==> src/rtl/keypoint_collector_if.sv <==
`default_nettype none
// ============================================================================
// Module      : keypoint_collector_if
// Description : Keypoint readout port carrying the FIFO head and its
//               valid/ready handshake.
//               master : producer side (drives okp_*, samples iready)
//               slave  : consumer side (samples okp_*, drives iready)
//   okp_valid  head entry present
//   iready     consumer accepts the head this cycle
//   okp_x/y    head coordinates
//   okp_scale  head DoG scale index
// Revision    : 1.0 - initial release
// ============================================================================
interface keypoint_collector_if #(
    parameter int COORD_W = 10
);
    logic               okp_valid;
    logic               iready;
    logic [COORD_W-1:0] okp_x;
    logic [COORD_W-1:0] okp_y;
    logic [1:0]         okp_scale;

    modport master (
        output okp_valid,
        output okp_x,
        output okp_y,
        output okp_scale,
        input  iready
    );

    modport slave (
        input  okp_valid,
        input  okp_x,
        input  okp_y,
        input  okp_scale,
        output iready
    );
endinterface
`default_nettype wire

==> src/rtl/keypoint_collector.sv <==
`default_nettype none
// ============================================================================
// Module      : keypoint_collector
// Description : Re-aligns SIFT candidates with their late low-contrast/edge
//               reject flags, buffers survivors in a first-word-fall-through
//               FIFO drained over a valid/ready port, and counts accepted and
//               dropped keypoints per frame.
//   iclk, irst                  clock, synchronous active-high reset
//   iframe_start, iframe_end    frame delimiting pulses
//   ivalid, icandidate, ix, iy, iscale   candidate stream
//   ilowcontrast_en, iedge_en   reject flags, FLAG_LAT cycles late
//   kp                          keypoint readout port (master)
//   okp_count, odrop_count      per-frame accepted / dropped counts
//   ofifo_full                  FIFO holds DEPTH entries
//   oframe_done                 one-cycle pulse at frame completion
// Revision    : 1.0 - initial release
// ============================================================================
module keypoint_collector #(
    parameter int COORD_W  = 10,
    parameter int DEPTH    = 16,
    parameter int FLAG_LAT = 1
) (
    input  logic               iclk,
    input  logic               irst,
    input  logic               iframe_start,
    input  logic               iframe_end,
    input  logic               ivalid,
    input  logic               icandidate,
    input  logic [COORD_W-1:0] ix,
    input  logic [COORD_W-1:0] iy,
    input  logic [1:0]         iscale,
    input  logic               ilowcontrast_en,
    input  logic               iedge_en,
    keypoint_collector_if.master kp,
    output logic [15:0]        okp_count,
    output logic [15:0]        odrop_count,
    output logic               ofifo_full,
    output logic               oframe_done
);
    localparam int AW = $clog2(DEPTH);
    localparam int LW = $clog2(FLAG_LAT + 1);
    localparam int EW = 2 * COORD_W + 2;    // stored entry {x, y, scale}
    localparam int DW = EW + 2;             // delay entry {valid, cand, x, y, scale}

    localparam logic [AW:0]   c_depth = (AW + 1)'(DEPTH);
    localparam logic [LW-1:0] c_lat   = LW'(FLAG_LAT);
    localparam logic [15:0]   c_sat   = 16'hFFFF;

    localparam logic [1:0] S_IDLE  = 2'd0;
    localparam logic [1:0] S_RUN   = 2'd1;
    localparam logic [1:0] S_DRAIN = 2'd2;
    localparam logic [1:0] S_DONE  = 2'd3;

    logic [1:0]    r_state, w_state_nxt;
    logic [LW-1:0] r_drain_cnt, w_drain_nxt;

    logic [DW-1:0] r_dly [FLAG_LAT];
    logic [EW-1:0] r_mem [DEPTH];
    logic [AW-1:0] r_wptr, r_rptr;
    logic [AW:0]   r_occ, w_occ_nxt;
    logic          r_valid, r_full;
    logic [15:0]   r_kp_cnt, r_drop_cnt;

    logic          w_d_valid, w_d_cand, w_active, w_keep, w_pop, w_push, w_drop;
    logic [EW-1:0] w_d_entry, w_head;

    // Candidate delay line; its last stage lines up with the reject flags.
    always_ff @(posedge iclk) begin
        if (irst) begin
            for (int i = 0; i < FLAG_LAT; i++) r_dly[i] <= '0;
        end else begin
            r_dly[0] <= {ivalid, icandidate, ix, iy, iscale};
            for (int i = 1; i < FLAG_LAT; i++) r_dly[i] <= r_dly[i-1];
        end
    end

    assign w_d_valid = r_dly[FLAG_LAT-1][DW-1];
    assign w_d_cand  = r_dly[FLAG_LAT-1][DW-2];
    assign w_d_entry = r_dly[FLAG_LAT-1][EW-1:0];

    assign w_active = (r_state == S_RUN) || (r_state == S_DRAIN);
    assign w_keep   = w_active & w_d_valid & w_d_cand & ~ilowcontrast_en & ~iedge_en;
    assign w_pop    = r_valid & kp.iready;
    // A pop in the same cycle frees the slot, so a full FIFO still accepts.
    assign w_push   = w_keep & ((r_occ != c_depth) | w_pop);
    assign w_drop   = w_keep & ~w_push;

    always_comb begin
        w_occ_nxt = r_occ;
        case ({w_push, w_pop})
            2'b10:   w_occ_nxt = r_occ + 1'b1;
            2'b01:   w_occ_nxt = r_occ - 1'b1;
            default: w_occ_nxt = r_occ;
        endcase
    end

    always_ff @(posedge iclk) begin
        if (irst) begin
            r_wptr  <= '0;
            r_rptr  <= '0;
            r_occ   <= '0;
            r_valid <= 1'b0;
            r_full  <= 1'b0;
        end else begin
            if (w_push) r_wptr <= r_wptr + 1'b1;
            if (w_pop)  r_rptr <= r_rptr + 1'b1;
            r_occ   <= w_occ_nxt;
            r_valid <= (w_occ_nxt != '0);
            r_full  <= (w_occ_nxt == c_depth);
        end
    end

    // Storage needs no reset: pointers and occupancy define what is valid.
    always_ff @(posedge iclk) begin
        if (w_push) r_mem[r_wptr] <= w_d_entry;
    end

    // Head is read combinationally (fall-through) and zeroed while empty.
    assign w_head       = r_valid ? r_mem[r_rptr] : '0;
    assign kp.okp_valid = r_valid;
    assign kp.okp_x     = w_head[EW-1 -: COORD_W];
    assign kp.okp_y     = w_head[COORD_W+1 -: COORD_W];
    assign kp.okp_scale = w_head[1:0];

    always_ff @(posedge iclk) begin
        if (irst) begin
            r_kp_cnt   <= '0;
            r_drop_cnt <= '0;
        end else if ((r_state == S_IDLE) && iframe_start) begin
            r_kp_cnt   <= '0;
            r_drop_cnt <= '0;
        end else begin
            if (w_push && (r_kp_cnt != c_sat))   r_kp_cnt   <= r_kp_cnt + 16'd1;
            if (w_drop && (r_drop_cnt != c_sat)) r_drop_cnt <= r_drop_cnt + 16'd1;
        end
    end

    always_ff @(posedge iclk) begin
        if (irst) begin
            r_state     <= S_IDLE;
            r_drain_cnt <= '0;
        end else begin
            r_state     <= w_state_nxt;
            r_drain_cnt <= w_drain_nxt;
        end
    end

    // DRAIN keeps pushing for FLAG_LAT cycles so candidates still in the delay
    // line are resolved; the last of those cycles is when the count reads 1.
    always_comb begin
        w_state_nxt = r_state;
        w_drain_nxt = r_drain_cnt;
        case (r_state)
            S_IDLE:  if (iframe_start) w_state_nxt = S_RUN;
            S_RUN: begin
                if (iframe_end) begin
                    w_state_nxt = S_DRAIN;
                    w_drain_nxt = c_lat;
                end
            end
            S_DRAIN: begin
                if ((r_drain_cnt <= LW'(1)) && (w_occ_nxt == '0)) begin
                    w_state_nxt = S_DONE;
                    w_drain_nxt = '0;
                end else if (r_drain_cnt != '0) begin
                    w_drain_nxt = r_drain_cnt - 1'b1;
                end
            end
            S_DONE:  w_state_nxt = S_IDLE;
            default: w_state_nxt = S_IDLE;
        endcase
    end

    assign okp_count   = r_kp_cnt;
    assign odrop_count = r_drop_cnt;
    assign ofifo_full  = r_full;
    assign oframe_done = (r_state == S_DONE);
endmodule
`default_nettype wire
==> src/flat_wrapper.sv <==
// flat-port wrapper written by rule: the top's interface ports become plain ports
module keypoint_collector_flat 
#(
    parameter int COORD_W  = 10,
    parameter int DEPTH    = 16,
    parameter int FLAG_LAT = 1
)
  (iclk, irst, iframe_start, iframe_end, ivalid, icandidate, ix, iy, iscale, ilowcontrast_en, iedge_en, okp_count, odrop_count, ofifo_full, oframe_done, kp_okp_valid, kp_okp_x, kp_okp_y, kp_okp_scale, kp_iready);
  keypoint_collector_if #(.COORD_W(COORD_W)) kp_i ();
  input  logic iclk;
  input  logic irst;
  input  logic iframe_start;
  input  logic iframe_end;
  input  logic ivalid;
  input  logic icandidate;
  input  logic [COORD_W-1:0] ix;
  input  logic [COORD_W-1:0] iy;
  input  logic [1:0] iscale;
  input  logic ilowcontrast_en;
  input  logic iedge_en;
  output logic [15:0] okp_count;
  output logic [15:0] odrop_count;
  output logic ofifo_full;
  output logic oframe_done;
  output wire logic [$bits(kp_i.okp_valid)-1:0] kp_okp_valid;
  output wire logic [$bits(kp_i.okp_x)-1:0] kp_okp_x;
  output wire logic [$bits(kp_i.okp_y)-1:0] kp_okp_y;
  output wire logic [$bits(kp_i.okp_scale)-1:0] kp_okp_scale;
  input wire logic [$bits(kp_i.iready)-1:0] kp_iready;
  assign kp_okp_valid = kp_i.okp_valid;
  assign kp_okp_x = kp_i.okp_x;
  assign kp_okp_y = kp_i.okp_y;
  assign kp_okp_scale = kp_i.okp_scale;
  assign kp_i.iready = kp_iready;
  keypoint_collector #(.COORD_W(COORD_W), .DEPTH(DEPTH), .FLAG_LAT(FLAG_LAT)) u_core (.iclk(iclk), .irst(irst), .iframe_start(iframe_start), .iframe_end(iframe_end), .ivalid(ivalid), .icandidate(icandidate), .ix(ix), .iy(iy), .iscale(iscale), .ilowcontrast_en(ilowcontrast_en), .iedge_en(iedge_en), .kp(kp_i), .okp_count(okp_count), .odrop_count(odrop_count), .ofifo_full(ofifo_full), .oframe_done(oframe_done));
endmodule
==> config.mk <==
export PLATFORM = ihp-sg13g2
export DESIGN_NAME = keypoint_collector_flat
export DESIGN_NICKNAME = d
export VERILOG_FILES = /design/src/rtl/keypoint_collector_if.sv /design/src/rtl/keypoint_collector.sv /design/src/flat_wrapper.sv
export SDC_FILE = /design/constraint.sdc
export NUM_CORES = 1
export LEC_CHECK = 0
export BUFFER_PORTS_ARGS = -buffer_cell sg13g2_buf_2
export CORE_AREA = 18 18 270 273
export CTS_BUF_LIST = sg13g2_buf_4
export DETAILED_ROUTE_END_ITERATION = 7
export DIE_AREA = 0 0 288 291
export PLACE_DENSITY_LB_ADDON = 0.12
export SLEW_MARGIN = 10
export SYNTH_ARGS = -nofsm -noshare
export SYNTH_HDL_FRONTEND = slang
export SYNTH_SLANG_ARGS = --single-unit
==> constraint.sdc <==
create_clock -name iclk -period 4.1 [get_ports iclk]
set_input_delay 0 -clock iclk [delete_from_list [all_inputs] [get_ports iclk]]
set_output_delay 0 -clock iclk [all_outputs]
set_load 0.03 [all_outputs]
# Word level (Yosys, flattened, before mapping)
# Memory sizes are Yosys's and may differ from the RTL's. A register that Yosys moved wholly into a read port is not among the register bits.
# Index checks and enable logic that the tools add are counted.
op_classes:
  n_mul: 0
  div: 0
  n_reduce_logical: 10
  shifts: 0
  muxes: 15
  n_eq_ne: 12
  addsub: 6
  bitwise_logic: 11
  magnitude_cmp: 0
ops:
  columns: ["op", "count"]
  rows:
  - ["$add A16 B1 Y16 const B", 2]
  - ["$ne A16 B16 Y1 const B", 2]
  - ["$mux W24", 1]
  - ["$reduce_or A24 Y1", 1]
  - ["$mux W22", 1]
  - ["$pmux W5 S2", 1]
  - ["$add A4 B1 Y4 const B", 2]
  - ["$mux W4", 2]
  - ["$pmux W2 S4", 1]
  - ["$and A1 B1 Y1", 7]
  - ["$eq A2 B2 Y1 const B", 3]
  - ["$mux W1", 6]
  - ["$mux W2", 3]
  - ["$ne A2 B2 Y1 const B", 3]
  - ["$add A5 B1 Y5 const B", 1]
  - ["$eq A5 B5 Y1 const B", 1]
  - ["$logic_not A5 Y1", 1]
  - ["$ne A5 B5 Y1 const B", 1]
  - ["$reduce_bool A5 Y1", 1]
  - ["$sub A5 B1 Y5 const B", 1]
  - ["$eq A2 B1 Y1 const B", 2]
  - ["$logic_and A1 B1 Y1", 3]
  - ["$not A1 Y1", 3]
  - ["$reduce_and A3 Y1", 1]
  - ["other kinds (4)", 4]
word_totals:
  reg_bits: 49
  elab_cells: 64
  input_bits: 31
  rom_bits: 0
  memories: 2
  ramBits: 376
  latchBits: 0
mem_list:
  columns: ["memory", "words", "width", "read_ports", "rd_ports_with_merged_regs", "write_ports", "line", "text"]
  rows:
  - ["u_core.r_mem", 16, 22, 1, 1, 1, "keypoint_collector.sv:58", "logic [EW-1:0] r_mem [DEPTH];"]
  - ["u_core.r_dly", 1, 24, 1, 0, 1, "keypoint_collector.sv:57", "logic [DW-1:0] r_dly [FLAG_LAT];"]

# Depth between registers and ports, before layout
logic_depth:
  ltp_word: 12
  mapped_depth: 12
  depth_no_buf: 5

# Least setup slack after synthesis
# No wires, ideal clock.
synth_path:
  path_kind: "reg-to-reg"
  start: "register u_core.r_valid, in the netlist u_core.kp.okp_valid"
  end: "memory u_core.r_mem[10][10] (netlist name)"
  setup_slack_ns: 2.672
  setup_ns: 0.118
  t_arrival_ns: 1.310
  stages_incl_launch_ff: 13
  period_less_slack_ns: 1.428
  cell_sequence: "dfrbpq_1 buf_2 nand2_1 buf_4 and3_1 buf_8 nor2_2 buf_8 buf_16 nand3_1 buf_8 buf_16 mux2_1"
synth_via:
  elab_chain_len: 5
synth_rtl:
  columns: ["item", "line", "text"]
  rows:
  - ["start: declaration", "keypoint_collector.sv:61", "logic r_valid, r_full;"]
  - ["start signal: assignment", "keypoint_collector.sv:108", "r_valid <= (w_occ_nxt != '0);"]
  - ["$and A1 B1 Y1", "keypoint_collector.sv:83", "assign w_pop = r_valid & kp.iready;"]
  - ["$or A1 B1 Y1", "keypoint_collector.sv:85", "assign w_push = w_keep & ((r_occ != c_depth) | w_pop);"]
  - ["$and A1 B1 Y1", "keypoint_collector.sv:85", null]
  - ["$mux W1", "keypoint_collector.sv:115", "if (w_push) r_mem[r_wptr] <= w_d_entry;"]
  - ["$mux W1 (implied by the code)", "keypoint_collector.sv:115", null]
  - ["end: declaration", "keypoint_collector.sv:58", null]
# No other way between the ends.

==> results by stage <==
Status:
- The flow ran to the end, but the final reports show violations.
- The checks that failed: fanout limit.

Timing:
- The headroom to the max-slew limit is 54.7%.
- Setup repair after global routing left no endpoint under its margin.
- The transition time at the pin with the least slew margin is 1.13 ns.
- The highest attainable clock frequency is roughly 390 MHz.
- The final hold violation count is 0.
- The setup-violating endpoint count in the final report is 0.
- Setup total negative slack on the finished layout was measured at 0 ns.
- The shortest period the worst path allows is approximately 2.6 ns.
- After layout, the worst setup slack is 1.54 ns.
- The share of the clock period used by the worst path is 62.4%.
- The max-slew violation count is 0.
- The clock arrives with between 0.02 and 0.025 ns of skew.
- The max-fanout violation count is 1.

Routing:
- In this run, the number of DRC markers left after iteration 0 of detailed routing was approximately 530.
- The post-route antenna net violation count is 0.
- The number of vias after detailed routing is 11600.
- The first detailed-routing pass took 4 iterations.
- The wire length per cell after detailed routing is 29.7 um.
- In the routed layout, each cell is associated on average with a via count of 5.70.
- The residual DRC count is 0.
- The wire length reported by the detailed router is between 60 and 70 mm.

Hold path:
- The worst min-delay path class is primary input to register.

Finish:
- Relative to the synthesized area, the layout overhead comes to 11.6%.
- The antenna diode count is 0.
- Cells fill about two thirds of the core in the end.
- The layout has 2897 filler cells.
- In the final design database the tool counted 2032 nets.
- The proportion of layout cells with a drive suffix above 1 is 9.94%.
- The finished cells cover roughly 42000 um^2.

Place:
- The placed standard-cell area is 39800 um^2.
- Prior to clock tree synthesis, the placed netlist has a worst setup slack of 1.66 ns.
- The post-detailed-placement half-perimeter wirelength is 44.3 mm.
- During placement, the flow inserted port buffers numbering 87.
- At the end of routability-driven placement, the weighted congestion stood at 0.491.

Die:
- The well tap count is 0.
- Measured along the y axis, the die boundary spans 291 um.
- The total core area is 63700 um^2.
- The die covers 83800 um^2.
- Row generation in the floorplan step produced 67 rows.
- The initial utilization of the core area, before any placement, comes to slightly below 60%.
- From left edge to right edge, the die measures 288 um.
- During I/O placement, the number of pins put on the boundary was about 90.

Power:
- The share of total power dissipated in the clock network is a little under a quarter.
- Across the VDD grid, the largest voltage drop is 3.07 mV.
- The net switching power of the design is 1.30 mW.
- The sequential power share is 70.5%.
- The part of the power in combinational logic is 6.2%.
- Net switching is ~16% of the power.
- The total power divided by cell area is 194 nW/um^2.
- The internal portion of the total power is about 6.9 mW.
- The standby leakage power is 1590 nW.

GRT:
- The overall global routing resource usage is under 10%.
- The sum of overflow across all layers after global routing is 0.
- The via count of the first global-routing pass is 13000.
- The maximum number of pins on one net before global-route repair is 17.
- The initial antenna violation count came to 0.
- The global-route wire length before repair is 94.2 mm.

Clock tree:
- CTS saw 429 sinks.
- The clock latency on the worst-skew pair is 0.46 ns.
- The clock tree synthesis step divided the H-tree into 4 levels.
- The TritonCTS buffer count is 91.
- Clock tree synthesis selected as its root buffer the cell buf_4.
- TritonCTS built the clock tree.
- In this run the post-CTS setup repair buffer count came out at 0.
- Clock-pin slew was measured on the worst setup and hold paths at about 0.050 ns.
- Gates resized during post-CTS repair numbered 0.
- The maximum number of buffers from clock root to sink is 3.

Run:
- The number of maximum-capacitance constraint violations is 0.

Synthesis:
- The post-synthesis compound-gate area fraction is 1.23%.
- Of the total synthesized cell area, the portion taken by AND, OR, NAND and NOR gates is 5.97%.
- The average footprint of a synthesized cell is 26.9 um^2.
- Of the total synthesized cell area, the portion taken by XOR and XNOR cells is 0.617%.
- The count of different cell masters after synthesis is 35.
- Synthesis produced 1397 cells.
- The share of cell area taken by muxes after synthesis is between 20% and 30%.
- The sequential-to-total area share from yosys stat is 55.9%.
- For this run, the number of Yosys warnings is 1.
- The combinational family with the most area after synthesis is multiplexers.
- The dominant register cell in the synthesized netlist is dfrbpq_1.
- The number of register bits inferred by synthesis is 429.
- The mapped netlist covers 37600 um^2.

Setup path:
- The kind of capture point of the worst setup path is a primary output.
- The worst endpoint required time is 4.10 ns.
- The critical path arrival is 2.56 ns.
- The largest driver fanout on the critical path is 8.
- The critical path class is register to primary output.
- The startpoint type of the worst setup path is a register.
==> cells by family after synthesis <==
kind of cell           Yosys count
AO/OA/AOI/OAI                   48
other                            1
buffers and inverters          195
AND/OR/NAND/NOR                233
XOR/XNOR                        16
multiplexers                   475
flip-flops                     429
==> worst max-delay path, cell delays in order (launching register included) <==
cell and delay (ns):
dfrbpq_1 0.27, buf_1 0.24, buf_1 0.37, buf_1 0.43, mux4_1 0.35, mux4_1 0.24, and2_1 0.10, buf_2 0.11
==> cell type report <==
type	instances	area, um^2	share of cell area, %
tie	429	3110	7.42
timing repair buffer	267	2390	5.70
inverter	11	59.9	0.143
sequential	429	21000	50.1
clock inverter	37	214	0.510
multi-input combinational	772	13800	32.8
clock buffer	97	1410	3.36
==> power groups by stage <==
stage / logic, mW / registers [mW] / clock network, mW
floorplan: 0.413 / 5.80 / 0
global placement: 0.478 / 5.82 / 0
detailed placement: 0.479 / 5.82 / 0
CTS: 0.500 / 5.75 / 1.92
global route: 0.553 / 5.74 / 2.09
finish: 0.503 / 5.75 / 1.90
==> layout by cell type (no fill, tap or decap), types with 22 or more instances in the layout <==
master / n
nor2_1: 38
buf_2: 89
buf_1: 146
mux4_1: 110
mux2_1: 365
buf_4: 97
nand3_1: 29
dfrbpq_1: 429
a21oi_1: 26
tiehi: 429
nand4_1: 22
dlygate4sd3_1: 32
inv_1: 41
nor2b_1: 34
and2_1: 36
==> registers in the layout (all words and copies together) (netlist names), named ones only <==
signal	count
u_core.r_occ	5
u_core.r_dly	24
u_core.r_wptr	4
u_core.odrop_count	16
u_core.r_rptr	4
u_core.r_state	2
u_core.ofifo_full	1
u_core.kp.okp_valid	1
u_core.okp_count	16
u_core.r_mem	352
==> Yosys cell counts, types with 7 or more instances <==
| master | n | share of area (%) |
|---|---|---|
| dfrbpq_1 | 429 | 56 |
| mux2_1 | 365 | 18 |
| mux4_1 | 110 | 11 |
| buf_1 | 103 | 2.0 |
| nor2_1 | 38 | 0.73 |
| and2_1 | 36 | 0.87 |
| nor2b_1 | 34 | 0.82 |
| buf_8 | 29 | 1.8 |
| nand3_1 | 29 | 0.70 |
| a21oi_1 | 26 | 0.63 |
| buf_16 | 22 | 2.7 |
| nand4_1 | 22 | 0.64 |
| nand2_1 | 19 | 0.37 |
| buf_2 | 17 | 0.41 |
| o21ai_1 | 14 | 0.34 |
| buf_4 | 13 | 0.50 |
| inv_1 | 11 | 0.16 |
| xnor2_1 | 10 | 0.39 |
| nand2b_1 | 8 | 0.19 |
| and4_1 | 7 | 0.27 |
| nor4_1 | 7 | 0.20 |
==> final timing paths <==
path / to / slack [ns] / cells past startpoint / start
worst max register to register: u_core.r_mem[14][17]$_DFFE_PP_ / 1.61 / 7 / u_core.r_state[1]$_SDFFE_PP0P_
worst min register to register: u_core.r_mem[3][2]$_DFFE_PP_ / 0.32 / 1 / u_core.r_mem[3][2]$_DFFE_PP_
worst max-delay path: kp_okp_y[0] / 1.54 / 7 / register
worst min-delay path: u_core.kp.okp_valid$_SDFF_PP0_ / 0.05 / 6 / ilowcontrast_en
==> per-layer routing <==
layer   wire, um  GRT usage [%]  vias up  share of wire (%)
Metal4       568              0        0               0.94
Metal5         0              0        -                  0
Metal2     32100           23.1     5261                 53
Metal1         -              -     6291                  -
Metal3     27900           16.0       90                 46
==> through the flow <==
stage	hold WS (ns)	std cells	total power [mW]
5_1_grt	0.00116	2042	8.39
3_5_place_dp	0.155	1876	6.30
2_1_floorplan	0.0901	1825	6.22
3_3_place_gp	0.153	1876	6.30
4_1_cts	0.0182	2041	8.16
6_report	0.0506	2042	8.15
==> timing repair <==
action	in CTS	in global routing
hold endpoints to repair	49	1
endpoints found under the setup margin	0	0
hold buffers	31	1
Power figures use the tool's default switching activity.
